## config.mk

```make
export PLATFORM = ihp-sg13g2
export DESIGN_NAME = inv_mix_column_seq
export DESIGN_NICKNAME = d
export VERILOG_FILES = /design/src/rtl/aes_pkg.sv /design/src/rtl/inv_mix_column_seq_col.sv /design/src/rtl/inv_mix_column_seq.sv
export SDC_FILE = /design/constraint.sdc
export NUM_CORES = 1
export LEC_CHECK = 0
export ABC_CLOCK_PERIOD_IN_PS = 2300
export BUFFER_PORTS_ARGS = -buffer_cell sg13g2_buf_1
export CAP_MARGIN = 20
export CORE_MARGIN = 25
export CORE_UTILIZATION = 55
export CTS_CLUSTER_DIAMETER = 80
export DETAILED_ROUTE_END_ITERATION = 12
export PLACE_DENSITY = 0.79
export SKIP_CTS_REPAIR_TIMING = 1
export SLEW_MARGIN = 30
export SYNTH_ARGS = -nofsm -noshare
export SYNTH_HDL_FRONTEND = slang
export SYNTH_SLANG_ARGS = --single-unit
```

## constraint.sdc

```tcl
create_clock -name clk -period 2.3 [get_ports clk]
set_input_delay 0.46 -clock clk [delete_from_list [all_inputs] [get_ports clk]]
set_output_delay 0.46 -clock clk [all_outputs]
set_load 0.02 [all_outputs]
```

## src/rtl/aes_pkg.sv

```systemverilog
// ---------------------------------------------------------------------------
// aes_pkg
// Shared AES types and GF(2^8) helpers used by the decryption datapath.
//   state_t      : 16-byte AES state, byte 0 first; column c is bytes 4c..4c+3
//   column_t     : one 4-byte column, row 0 first
//   GF_POLY      : low byte of the AES field polynomial x^8+x^4+x^3+x+1
//   xtime()      : multiply a field element by x (i.e. by 8'h02)
//   imc_state_t  : control states of the iterative InvMixColumns unit
// ---------------------------------------------------------------------------
package aes_pkg;

    typedef logic [0:15][7:0] state_t;
    typedef logic [0:3][7:0]  column_t;

    localparam logic [7:0] GF_POLY = 8'h1B;

    typedef enum logic [1:0] {
        IDLE,
        CALC,
        DONE
    } imc_state_t;

    // Multiply by x in GF(2^8): shift left and fold the overflow bit back
    // in with the reduction polynomial.
    function automatic logic [7:0] xtime(input logic [7:0] a);
        xtime = {a[6:0], 1'b0} ^ (a[7] ? GF_POLY : 8'h00);
    endfunction

endpackage

```

## src/rtl/inv_mix_column_seq_col.sv

```systemverilog
// ---------------------------------------------------------------------------
// inv_mix_single_column
// Combinational InvMixColumns for a single AES column.
//   col_in  : input column a0..a3 (row 0 first)
//   col_out : output column b0..b3
// Every constant multiplier is formed from the chain x2 = xtime(a),
// x4 = xtime(x2), x8 = xtime(x4):
//   09 = x8^a, 0b = x8^x2^a, 0d = x8^x4^a, 0e = x8^x4^x2
// ---------------------------------------------------------------------------
module inv_mix_single_column
    import aes_pkg::*;
(
    input  logic [0:3][7:0] col_in,
    output logic [0:3][7:0] col_out
);

    logic [0:3][7:0] m09;
    logic [0:3][7:0] m0b;
    logic [0:3][7:0] m0d;
    logic [0:3][7:0] m0e;

    // Per-byte multiples by 09, 0b, 0d and 0e built from the xtime chain.
    for (genvar i = 0; i < 4; i++) begin : g_mul
        logic [7:0] x2;
        logic [7:0] x4;
        logic [7:0] x8;

        assign x2     = xtime(col_in[i]);
        assign x4     = xtime(x2);
        assign x8     = xtime(x4);
        assign m09[i] = x8 ^ col_in[i];
        assign m0b[i] = x8 ^ x2 ^ col_in[i];
        assign m0d[i] = x8 ^ x4 ^ col_in[i];
        assign m0e[i] = x8 ^ x4 ^ x2;
    end

    // The inverse matrix is circulant: row r applies 0e,0b,0d,09 starting
    // at byte r and wrapping around the column.
    for (genvar r = 0; r < 4; r++) begin : g_row
        assign col_out[r] = m0e[r] ^ m0b[(r + 1) % 4] ^ m0d[(r + 2) % 4] ^ m09[(r + 3) % 4];
    end

endmodule

```

## src/rtl/inv_mix_column_seq.sv

```systemverilog
// ---------------------------------------------------------------------------
// inv_mix_column_seq
// Iterative AES InvMixColumns. A state is captured on start, then
// COLS_PER_CYCLE columns per clock are run through shared single-column
// datapaths. The completed state appears on state_array_out together with
// a one-cycle done pulse and is held until the next completion.
//   clk             : clock, rising edge
//   rst             : synchronous active-high reset
//   start           : request, only looked at while idle
//   state_array_in  : state to transform, sampled on the accepting edge
//   busy            : high while a block is in flight (CALC and DONE)
//   done            : one-cycle completion pulse
//   state_array_out : last completed result
// ---------------------------------------------------------------------------
module inv_mix_column_seq
    import aes_pkg::*;
#(
    parameter int COLS_PER_CYCLE = 1
)
(
    input  logic              clk,
    input  logic              rst,
    input  logic              start,
    input  logic [0:15][7:0]  state_array_in,
    output logic              busy,
    output logic              done,
    output logic [0:15][7:0]  state_array_out
);

    if (COLS_PER_CYCLE != 1 && COLS_PER_CYCLE != 2 && COLS_PER_CYCLE != 4) begin : g_bad_cfg
        $error("inv_mix_column_seq: COLS_PER_CYCLE must be 1, 2 or 4");
    end

    // With four lanes the step wraps the 2-bit counter to zero, which is
    // harmless because the first group is also the last one.
    localparam logic [1:0] COL_STEP = 2'(COLS_PER_CYCLE);
    localparam logic [1:0] LAST_COL = 2'(4 - COLS_PER_CYCLE);

    imc_state_t state_q;
    imc_state_t state_d;
    logic [1:0] col_q;
    state_t     in_reg;
    state_t     work_reg;
    state_t     work_next;
    column_t    mix_in  [COLS_PER_CYCLE];
    column_t    mix_out [COLS_PER_CYCLE];
    logic       last_group;

    assign last_group = (col_q == LAST_COL);

    // One datapath lane per column handled in a cycle; lane g picks column
    // col_q+g out of the captured input state.
    for (genvar g = 0; g < COLS_PER_CYCLE; g++) begin : g_lane
        logic [1:0] col_idx;

        assign col_idx   = col_q + 2'(g);
        assign mix_in[g] = in_reg[{col_idx, 2'b00} +: 4];

        inv_mix_single_column u_col (
            .col_in  (mix_in[g]),
            .col_out (mix_out[g])
        );
    end

    // Merge this cycle's lane results into a copy of the working register so
    // the completion edge can publish a state that already contains the
    // final group.
    always_comb begin
        work_next = work_reg;
        for (int g = 0; g < COLS_PER_CYCLE; g++) begin
            for (int r = 0; r < 4; r++) begin
                work_next[{col_q + 2'(g), 2'(r)}] = mix_out[g][r];
            end
        end
    end

    // State register for the control FSM.
    always_ff @(posedge clk) begin
        if (rst) begin
            state_q <= IDLE;
        end else begin
            state_q <= state_d;
        end
    end

    // Next-state logic: accept in IDLE, step through the column groups in
    // CALC, spend exactly one cycle in DONE. A start seen outside IDLE is
    // simply dropped.
    always_comb begin
        state_d = state_q;
        case (state_q)
            IDLE:    if (start) state_d = CALC;
            CALC:    if (last_group) state_d = DONE;
            DONE:    state_d = IDLE;
            default: state_d = IDLE;
        endcase
    end

    // Datapath registers. The input is captured only on the accepting edge,
    // and the output register moves only on the completion edge, so partial
    // results never reach state_array_out.
    always_ff @(posedge clk) begin
        if (rst) begin
            in_reg          <= '0;
            work_reg        <= '0;
            col_q           <= '0;
            state_array_out <= '0;
        end else begin
            case (state_q)
                IDLE: begin
                    if (start) begin
                        in_reg <= state_array_in;
                        col_q  <= '0;
                    end
                end
                CALC: begin
                    work_reg <= work_next;
                    col_q    <= col_q + COL_STEP;
                    if (last_group) begin
                        state_array_out <= work_next;
                    end
                end
                default: ;
            endcase
        end
    end

    assign busy = (state_q != IDLE);
    assign done = (state_q == DONE);

endmodule

```

==> impl_results.md, run 1 <==
- Outcome: finished, final reports clean
- WL final: roughly 76 mm
- Yosys reg bits: approximately 360
- Critical Path Max Stage Delay: ~0.36 ns
- Most common cell on crit path: xnor2_1
- P per Cell Area: between 400 and 500 nW/um2
- Overflow after GRT: 0
- Critical path required time: 2.48 ns
- Gate Count Post-Synth: between 1500 and 2000
- Root buffer cell: buf_8
- P_sw: about 4.1 mW
- Max FO, Critical Path: 8
- Worst setup EP type: flop
- TritonCTS clock tree: done
- DR WL/cell: ~28 um
- Max-capacitance violation count: 0
- Fraction of the mapped netlist area in compound gates: 10.2%
- Sw Share: between 20% and 30%
- Slew headroom: between 80% and 90%
- CTS Buffer Depth: 3
- Syn avg cell area: ~17 um2
- Max rail drop VDD: around 18000 uV
- Yosys warning total: 1
- Inserted Clock Buffers: 54
- Multiplexer share of the synthesized area: about 4%
- Top-level I/O count: around 260
- Vias after detailed routing: 15400
- 1st-iter DRT viols: about 900
- First-pass GRT wire length: between 100 and 150 mm
- Die footprint: 86700 um2
- Well tap count: 0
- Tmin final: around 2.3 ns
- Setup CP Type: reg -> reg
- Post-synth cell types: 30
- Startpoint Class: flop
- Hpwl dp: around 60 mm
- Sequential cell area fraction in the yosys report: around 53%
- Mapped Area: roughly 33000 um2
- DR pass1 iterations: 5
- Final worst-path cycle share: ~100%
- Vias in the first global route: roughly 16000
- Dpl cells: 2640
- Critical path's top delay family: XOR/XNOR gates
- Chip Height: a little under 300 um
- All-Layer GR Usage: between 10% and 20%
- CTS Sinks: between 300 and 400
- Ordered list of cells on the worst path: buf_4, mux4_1, buf_1, xnor2_1, buf_2, xnor2_1, xnor2_1, xnor2_1, nand2_1, a21oi_1
- Max-fanout violation count: 0
- CTS H-tree lvls: 3
- Worst slew pin tran: 0.379 ns
- Logic pwr share: between 20% and 30%
- Pin count of the biggest net entering global routing: 9
- Share of layout cells above drive strength 1: approximately 4.2%
- Critical path's slowest cell: mux4_1
- Seq pwr share: 50.5%
- Main combinational cell family by area after synthesis: simple AND/OR/NAND/NOR gates
- Starting Density: 55.7%
- Latest clock arrival within the worst-skew pair: about 0.33 ns
- Design Area, Final: roughly 41000 um2
- Die X: 294 um
- Skew final: 0.0178 ns
- Achievable Freq: around 440 MHz
- Layout area overhead: 23.6%
- Final hold vios: 0
- Bufs and invs on worst path: 3
- Reg clk slew, reported paths: roughly 0.03 ns
- Ant. Diodes: 0
- Nets: between 2000 and 3000
- Critical Path AT: roughly 2.5 ns
- Antenna Violating Nets Remaining: 0
- DRC violations left: 0
- Slew Limit Fails: 0
- Vias per Instance: 5.61
- Initial antenna violation count: 0
- Non-Filler Instances: 2747
- Most common cell after layout, fill and taps aside: nand2_1
- Simple-Gate Fraction of Synth Area: a little under a fifth
- # setup viols final: 0
- Setup_tns: 0 ns
- XOR/XNOR share of the synthesized area: under 10%
- Commonest non-fill, non-tap cells in the layout: nand2_1, buf_1, dfrbpq_1, tiehi, a21oi_1
- Hold crit path type: reg -> reg
- RePlAce Congestion: 0.567
- Clock network power share: about 29%
- Port bufs: 260
- Leak pwr: between 1000 and 1500 nW
- Row count: 64
- Core area: just under 60000 um2
- Internal: about 14 mW
- Util after Layout: around 70%
- Dpl cell area: between 30000 and 40000 um2
## logic make-up (layout without fill, tap and decap cells)
| group | after synthesis | after routing |
|---|---|---|
| AO/OA/AOI/OAI | 368 | 368 |
| other | 1 | 356 |
| AND/OR/NAND/NOR | 788 | 788 |
| buffers and inverters | 192 | 631 |
| multiplexers | 38 | 38 |
| flip-flops | 356 | 356 |
| XOR/XNOR | 210 | 210 |
## Yosys cell counts, drive strengths merged
master	instances	area share, %
nand2	680	15
dfrbpq	356	53
a21oi	349	9.7
buf	183	5.0
xnor2	183	8.1
mux4	32	3.7
nand3	28	0.77
xor2	27	1.2
nor4	24	0.79
nand2b	22	0.61
o21ai	16	0.44
nand3b	11	0.43
inv	9	0.15
nor2	9	0.20
mux2	6	0.33
nor3	6	0.17
or3	3	0.12
a21o	2	0.077
and2	2	0.055
a22oi	1	0.033
and3	1	0.039
nor2b	1	0.028
or2	1	0.028
tiehi	1	0.022
## power by group through the flow
stage | clock network [mW] | logic (mW) | registers (mW)
2_1_floorplan | 0 | 1.95 | 8.95
3_3_place_gp | 0 | 2.86 | 9.00
3_5_place_dp | 0 | 2.95 | 9.01
4_1_cts | 5.14 | 2.96 | 8.94
5_1_grt | 5.37 | 3.89 | 8.96
6_report | 5.13 | 3.63 | 8.94
## through the flow
step                      hold WS, ns  power, mW  setup slack [ns]
final                           0.290       17.7            0.0139
after global routing            0.262       18.2           -0.0982
after CTS                       0.268       17.0            0.0151
after detailed placement        0.280       12.0            0.0347
after global placement          0.276       11.9            0.0641
after floorplan                 0.269       10.9             0.306
## tightest hold or removal path: cells and delay by family (launching register included)
family / cells / cell delay [ns]
AO/OA/AOI/OAI: 1 / 0.05
flip-flops: 1 / 0.17
AND/OR/NAND/NOR: 1 / 0.03
## layer usage
metal   wire [um]  up-vias  track usage, %
Metal5         47        -               0
Metal4       3840        8           0.648
Metal3      31800      482            16.7
Metal2      39900     6999            28.3
Metal1          -     7934               -
## area by class of cell
cell class / instances / area, um2
Timing Repair Buffer: 563 / 4380
Inverter: 9 / 49.0
Clock buffer: 58 / 2410
Fill cell: 2730 / 18400
Tie cell: 356 / 2580
Sequential cell: 356 / 17400
Multi-Input combinational cell: 1404 / 13800
Clock inverter: 1 / 5.44
## final timing paths
check	startpoint	endpoint	slack (ns)	depth (start not counted)
hold / removal	work_reg[59]$_SDFFE_PP0P_	state_array_out[59]$_SDFFE_PP0P_	0.29	2
setup reg to reg	col_q[0]$_SDFFE_PP0P_	state_array_out[2]$_SDFFE_PP0P_	0.01	10
setup / recovery	col_q[0]$_SDFFE_PP0P_	state_array_out[2]$_SDFFE_PP0P_	0.01	10
hold reg to reg	work_reg[59]$_SDFFE_PP0P_	state_array_out[59]$_SDFFE_PP0P_	0.29	2
Note: power is estimated with default switching activity, not from simulation.
==> run 2, diff against run 1 <==
Settings changed: CORE_UTILIZATION 55 to 47, PLACE_DENSITY 0.79 to 0.69.
==> impl_results.md, run 2 (synthesis gave the netlist of run 1 again) <==
- Outcome: finished, final reports clean (unchanged)
- Critical Path AT: 2.43 ns (was 2.47 ns)
- Setup ws final: 0.0709 ns (was 0.0139 ns)
- Seq pwr share: 50.8% (was 50.5%)
- Max-capacitance violation count: 0 (unchanged)
- Hold Crit Depth: 2 (unchanged)
- DR WL/cell: 27.3 um (was 27.5 um)
- Setup_tns: 0 ns (unchanged)
- Vias per Instance: 5.54 (was 5.61)
- Hpwl dp: 61.2 mm (was 60.9 mm)
- R2R cell count: 13 (was 10)
- Final hold vios: 0 (unchanged)
- Skew final: 0.0131 ns (was 0.0178 ns)
- Critical path required time: 2.50 ns (was 2.48 ns)
- P_sw: 4.06 mW (was 4.09 mW)
- Chip Height: 314 um (was 294 um)
- Die footprint: 98900 um2 (was 86700 um2)
- Hold crit path type: reg -> reg (unchanged)
- Critical path's top delay family: XOR/XNOR gates (unchanged)
- Total Power: 17.6 mW (was 17.7 mW)
- Share of layout cells above drive strength 1: 4.24% (was 4.19%)
- Setup CP Type: reg -> reg (unchanged)
- Slew Limit Fails: 0 (unchanged)
- RePlAce Congestion: 0.563 (was 0.567)
- Logic pwr share: 19.5% (was 20.5%)
- P per Cell Area: 434 nW/um2 (was 435 nW/um2)
- Worst setup EP type: flop (unchanged)
- Clock network power share: 29.7% (was 29.0%)
- Worst slew pin tran: 0.427 ns (was 0.379 ns)
- Max FO, Critical Path: 7 (was 8)
- Vias in the first global route: 15500 (about the same)
- Hold wc startpoint: work_reg[119]$_SDFFE_PP0P_ (was work_reg[59]$_SDFFE_PP0P_)
- # setup viols final: 0 (unchanged)
- Critical Path Max Stage Delay: 0.34 ns (was 0.36 ns)
- Core area: 68900 um2 (was 59000 um2)
- Tmin final: 2.23 ns (was 2.29 ns)
- Pre-CTS setup slack: -0.0966 ns (was 0.0347 ns)
- Worst R2R End: work_reg[107]$_SDFFE_PP0P_ (was state_array_out[2]$_SDFFE_PP0P_)
- Bufs and invs on worst path: 5 (was 3)
- CTS Sinks: 356 (unchanged)
- DRC violations left: 0 (unchanged)
- Internal: 13.5 mW (was 13.6 mW)
- Max-fanout violation count: 0 (unchanged)
- Sw Share: 23.0% (was 23.1%)
- CTS Buffer Depth: 3 (unchanged)
- Pin count of the biggest net entering global routing: 9 (unchanged)
- Startpoint Class: flop (unchanged)
- Overflow after GRT: 0 (unchanged)
- Initial antenna violation count: 0 (unchanged)
- Inserted Clock Buffers: 55 (was 54)
- Root buffer cell: buf_8 (unchanged)
- Layout area overhead: 23.4% (was 23.6%)
- Vias after detailed routing: 15200 (was 15400)
- Achievable Freq: 449 MHz (was 437 MHz)
- Most common cell after layout, fill and taps aside: nand2_1 (unchanged)
- Ant. Diodes: 0 (unchanged)
- Slew headroom: 83.0% (was 84.9%)
- Reg clk slew, reported paths: 0.03 ns (about the same)
- Hold worst-path end: state_array_out[119]$_SDFFE_PP0P_ (was state_array_out[59]$_SDFFE_PP0P_)
- 1st-iter DRT viols: 725 (was 903)
- Latest clock arrival within the worst-skew pair: 0.33 ns (about the same)
- Hold slack: 0.288 ns (was 0.290 ns)
- Well tap count: 0 (unchanged)
- Nets: 2866 (was 2875)
- Commonest non-fill, non-tap cells in the layout: nand2_1, buf_1, dfrbpq_1, tiehi, a21oi_1 (unchanged)
- Max rail drop VDD: 15000 uV (was 18400 uV)
- DR pass1 iterations: 4 (was 5)
- FF-to-FF Start: col_q[0]$_SDFFE_PP0P_ (unchanged)
- Critical path's slowest cell: mux4_1 (unchanged)
- Antenna Violating Nets Remaining: 0 (unchanged)
- Final worst-path cycle share: 96.9% (was 99.4%)
- Leak pwr: 1970 nW (was 1380 nW)
- Starting Density: 47.7% (was 55.7%)
- TritonCTS clock tree: done (unchanged)
- First-pass GRT wire length: 111 mm (was 112 mm)
- Top-level I/O count: 261 (unchanged)
- Ordered list of cells on the worst path: buf_8, buf_1, mux4_1, buf_1, xnor2_1, xnor2_1, xor2_1, xnor2_1, xnor2_1, buf_2, buf_1, mux2_1, o21ai_1 (was buf_4, mux4_1, buf_1, xnor2_1, buf_2, xnor2_1, xnor2_1, xnor2_1, nand2_1, a21oi_1)
- CTS H-tree lvls: 3 (unchanged)
- WL final: 74.9 mm (was 75.6 mm)
- Slack of the worst reg-to-reg path: 0.07 ns (was 0.01 ns)
- Row count: 69 (was 64)
- Port bufs: 260 (unchanged)
- Fillcell total: 3668 (was 2730)
- All-Layer GR Usage: 9.69% (was 11.1%)
- Die X: 314 um (was 294 um)
- Most common cell on crit path: xnor2_1 (unchanged)
-- run 2: cell types whose count changed in the layout (fill, tap and decap cells not counted), sizes merged --
cell and change:
buf -9, inv +1
-- run 2: worst register-to-register path, stage delays in order, from the launching register on --
cell,delay [ns]
dfrbpq_1,0.21
buf_8,0.12
buf_1,0.16
mux4_1,0.34
buf_1,0.11
xnor2_1,0.12
xnor2_1,0.13
xor2_1,0.17
xnor2_1,0.14
xnor2_1,0.20
buf_2,0.15
buf_1,0.08
mux2_1,0.16
o21ai_1,0.03
-- run 2: stage by stage --
| step | cell area [um2] | utilization, % | cells |
|---|---|---|---|
| floorplan | 35400 | - | 2308 |
| global placement | 37600 | 54.7 | 2637 |
| detailed placement | 37600 | 54.7 | 2637 |
| CTS | 40100 | 58.3 | 2698 |
| global route | 40500 | 58.9 | 2739 |
| finish | 40500 | 58.9 | 2739 |
-- run 2: worst max-delay path by stage --
stage	start	endpoint	cells past startpoint
6_report	col_q[0]$_SDFFE_PP0P_	work_reg[107]$_SDFFE_PP0P_	13
2_1_floorplan	col_q[0]$_SDFFE_PP0P_	work_reg[123]$_SDFFE_PP0P_	12
5_1_grt	col_q[0]$_SDFFE_PP0P_	work_reg[75]$_SDFFE_PP0P_	12
3_5_place_dp	col_q[0]$_SDFFE_PP0P_	work_reg[75]$_SDFFE_PP0P_	13
4_1_cts	col_q[0]$_SDFFE_PP0P_	work_reg[75]$_SDFFE_PP0P_	13
3_3_place_gp	col_q[0]$_SDFFE_PP0P_	work_reg[43]$_SDFFE_PP0P_	13
-- run 2: routing by layer --
layer	part of all wire, %	vias to the layer above	global-route usage (%)	routed length [um]
Metal1	-	7916	-	-
Metal2	52	6882	23.8	38700
Metal3	45	357	15.5	33400
Metal4	3.6	6	0.246	2690
Metal5	0.17	-	0.0591	125
-- run 2: power groups by stage --
stage | sequential [mW] | combinational [mW] | clock [mW]
after CTS | 8.93 | 3.13 | 5.28
after floorplan | 8.95 | 1.95 | 0
final | 8.93 | 3.44 | 5.23
after global placement | 9.00 | 3.07 | 0
after detailed placement | 9.00 | 3.12 | 0
after global routing | 8.95 | 3.71 | 5.50
-- run 2: area by class of cell --
type / instances / area [um2] / area share, %
repair buffers: 553 / 4220 / 10.4
multi-input cells: 1404 / 13800 / 33.9
tie cells: 356 / 2580 / 6.37
inverters: 9 / 49.0 / 0.121
flip-flops and latches: 356 / 17400 / 43.0
clock inverters: 2 / 10.9 / 0.0269
clock buffers: 59 / 2480 / 6.12
==> run 3, diff against run 2 <==
Settings changed: CORE_UTILIZATION 47 to 31, PLACE_DENSITY 0.69 to default.
==> impl_results.md, run 3 (synthesis gave the netlist of run 1 again) <==
- # setup viols final: 0 (unchanged)
- Worst setup EP type: flop (unchanged)
- Hold slack: 0.286 ns (was 0.288 ns)
- CTS H-tree lvls: 3 (unchanged)
- Tmin final: 2.20 ns (was 2.23 ns)
- DR pass1 iterations: 4 (unchanged)
- Sw Share: 23.2% (was 23.0%)
- 1st-iter DRT viols: 617 (was 725)
- Final worst-path cycle share: 95.5% (was 96.9%)
- Top-level I/O count: 261 (unchanged)
- DR WL/cell: 28.7 um (was 27.3 um)
- Nets: 2888 (was 2866)
- DRC violations left: 0 (unchanged)
- Startpoint Class: flop (unchanged)
- Max-fanout violation count: 0 (unchanged)
- P per Cell Area: 450 nW/um2 (was 434 nW/um2)
- RePlAce Congestion: 0.558 (was 0.563)
- Logic pwr share: 21.3% (was 19.5%)
- P_sw: 4.29 mW (was 4.06 mW)
- Hpwl dp: 65.5 mm (was 61.2 mm)
- Pre-CTS setup slack: -0.0777 ns (was -0.0966 ns)
- Chip Height: 376 um (was 314 um)
- Initial antenna violation count: 0 (unchanged)
- Util after Layout: 39.3% (was 58.9%)
- Slack of the worst reg-to-reg path: 0.10 ns (was 0.07 ns)
- All-Layer GR Usage: 7.18% (was 9.69%)
- Skew final: 0.0245 ns (was 0.0131 ns)
- Internal: 14.2 mW (was 13.5 mW)
- Final hold vios: 0 (unchanged)
- Non-Filler Instances: 2764 (was 2739)
- Setup_tns: 0 ns (unchanged)
- Max-capacitance violation count: 0 (unchanged)
- Reg clk slew, reported paths: 0.02 ns (was 0.03 ns)
- Achievable Freq: 455 MHz (was 449 MHz)
- Design Area, Final: 41000 um2 (was 40500 um2)
- Die footprint: 141000 um2 (was 98900 um2)
- Total Power: 18.5 mW (was 17.6 mW)
- Slew Limit Fails: 0 (unchanged)
- Commonest non-fill, non-tap cells in the layout: nand2_1, buf_1, dfrbpq_1, tiehi, a21oi_1 (unchanged)
- CTS Buffer Depth: 3 (unchanged)
- Max FO, Critical Path: 8 (was 7)
- Setup CP Type: reg -> reg (unchanged)
- Most common cell after layout, fill and taps aside: nand2_1 (unchanged)
- Slew headroom: 81.0% (was 83.0%)
- CTS Sinks: 356 (unchanged)
- Latest clock arrival within the worst-skew pair: 0.30 ns (was 0.33 ns)
- Fillcell total: 6582 (was 3668)
- Dpl cells: 2666 (was 2637)
- Worst slew pin tran: 0.477 ns (was 0.427 ns)
- Area occupied by multi-input gates: 13700 um2 (was 13800 um2)
- Vias per Instance: 5.27 (was 5.54)
- Vias in the first global route: 15700 (was 15500)
- Leak pwr: 4130 nW (was 1970 nW)
- Critical path required time: 2.47 ns (was 2.50 ns)
- Root buffer cell: buf_16 (was buf_8)
- Pin count of the biggest net entering global routing: 9 (unchanged)
- Port bufs: 260 (unchanged)
- Max rail drop VDD: 11300 uV (was 15000 uV)
- RSZ-0062 raised after global routing: true
- Well tap count: 0 (unchanged)
- Seq. cell area: 17400 um2 (unchanged)
- TritonCTS clock tree: done (unchanged)
- Inserted Clock Buffers: 56 (was 55)
- Antenna Violating Nets Remaining: 0 (unchanged)
- Hold crit path type: reg -> reg (unchanged)
- Share of layout cells above drive strength 1: 4.23% (was 4.24%)
- First-pass GRT wire length: 116 mm (was 111 mm)
- Core area: 104000 um2 (was 68900 um2)
- Row count: 85 (was 69)
- Ant. Diodes: 0 (unchanged)
- Clock network power share: 30.3% (was 29.7%)
- Starting Density: 31.5% (was 47.7%)
- Layout area overhead: 24.9% (was 23.4%)
- WL final: 79.4 mm (was 74.9 mm)
- Vias after detailed routing: 14600 (was 15200)
- Die X: 376 um (was 314 um)
- Setup ws final: 0.103 ns (was 0.0709 ns)
- Dpl cell area: 37900 um2 (was 37600 um2)
- Overflow after GRT: 0 (unchanged)
- Seq pwr share: 48.4% (was 50.8%)
- Outcome: finished, final reports clean (unchanged)
- Critical Path AT: 2.36 ns (was 2.43 ns)
## run 3: cell count changes in the layout (fill, tap and decap cells not counted), moves of 2 or more
cell / before / now
buf_8: 16 / 19
inv_4: 0 / 2
buf_2: 39 / 26
buf_16: 50 / 58
buf_1: 504 / 527
inv_2: 0 / 2
## run 3: layout make-up
| class | instances | share of cell area, % |
|---|---|---|
| Sequential cell | 356 | 42.5 |
| Multi-Input combinational cell | 1404 | 33.5 |
| Timing Repair Buffer | 574 | 11.1 |
| Clock buffer | 59 | 6.41 |
| Tie cell | 356 | 6.29 |
| Inverter | 9 | 0.119 |
| Clock inverter | 6 | 0.115 |
## run 3: per-layer routing
metal	vias to the layer above	part of all wire (%)	wire length, um	global-route usage, %
Metal1	7955	-	-	-
Metal2	6473	48	38200	15.4
Metal3	147	51	40200	13.3
Metal4	0	1.3	999	0.0945
Metal5	-	0	0	0
## run 3: path summary, 6_finish.rpt
| check | end | from | cells past startpoint |
|---|---|---|---|
| worst max-delay path | work_reg[51]$_SDFFE_PP0P_ | col_q[0]$_SDFFE_PP0P_ | 11 |
| worst min register to register | state_array_out[86]$_SDFFE_PP0P_ | work_reg[86]$_SDFFE_PP0P_ | 2 |
| worst max register to register | work_reg[51]$_SDFFE_PP0P_ | col_q[0]$_SDFFE_PP0P_ | 11 |
| worst min-delay path | state_array_out[86]$_SDFFE_PP0P_ | work_reg[86]$_SDFFE_PP0P_ | 2 |
## run 3: worst max-delay path, stage by stage, from the launching register on
cell and delay, ns:
dfrbpq_1 0.21, buf_8 0.12, buf_8 0.10, mux4_1 0.30, xnor2_1 0.19, xor2_1 0.19
xor2_1 0.21, a21o_1 0.20, buf_1 0.15, a21oi_1 0.09, nor4_1 0.23, o21ai_1 0.07
## run 3: power by group through the flow
stage          logic (mW)  registers (mW)  clock network (mW)
2_1_floorplan        1.95            8.95                   0
3_3_place_gp         3.13            9.00                   0
3_5_place_dp         3.14            9.01                   0
4_1_cts              3.15            8.94                5.65
5_1_grt              4.19            8.96                5.86
6_report             3.92            8.94                5.59
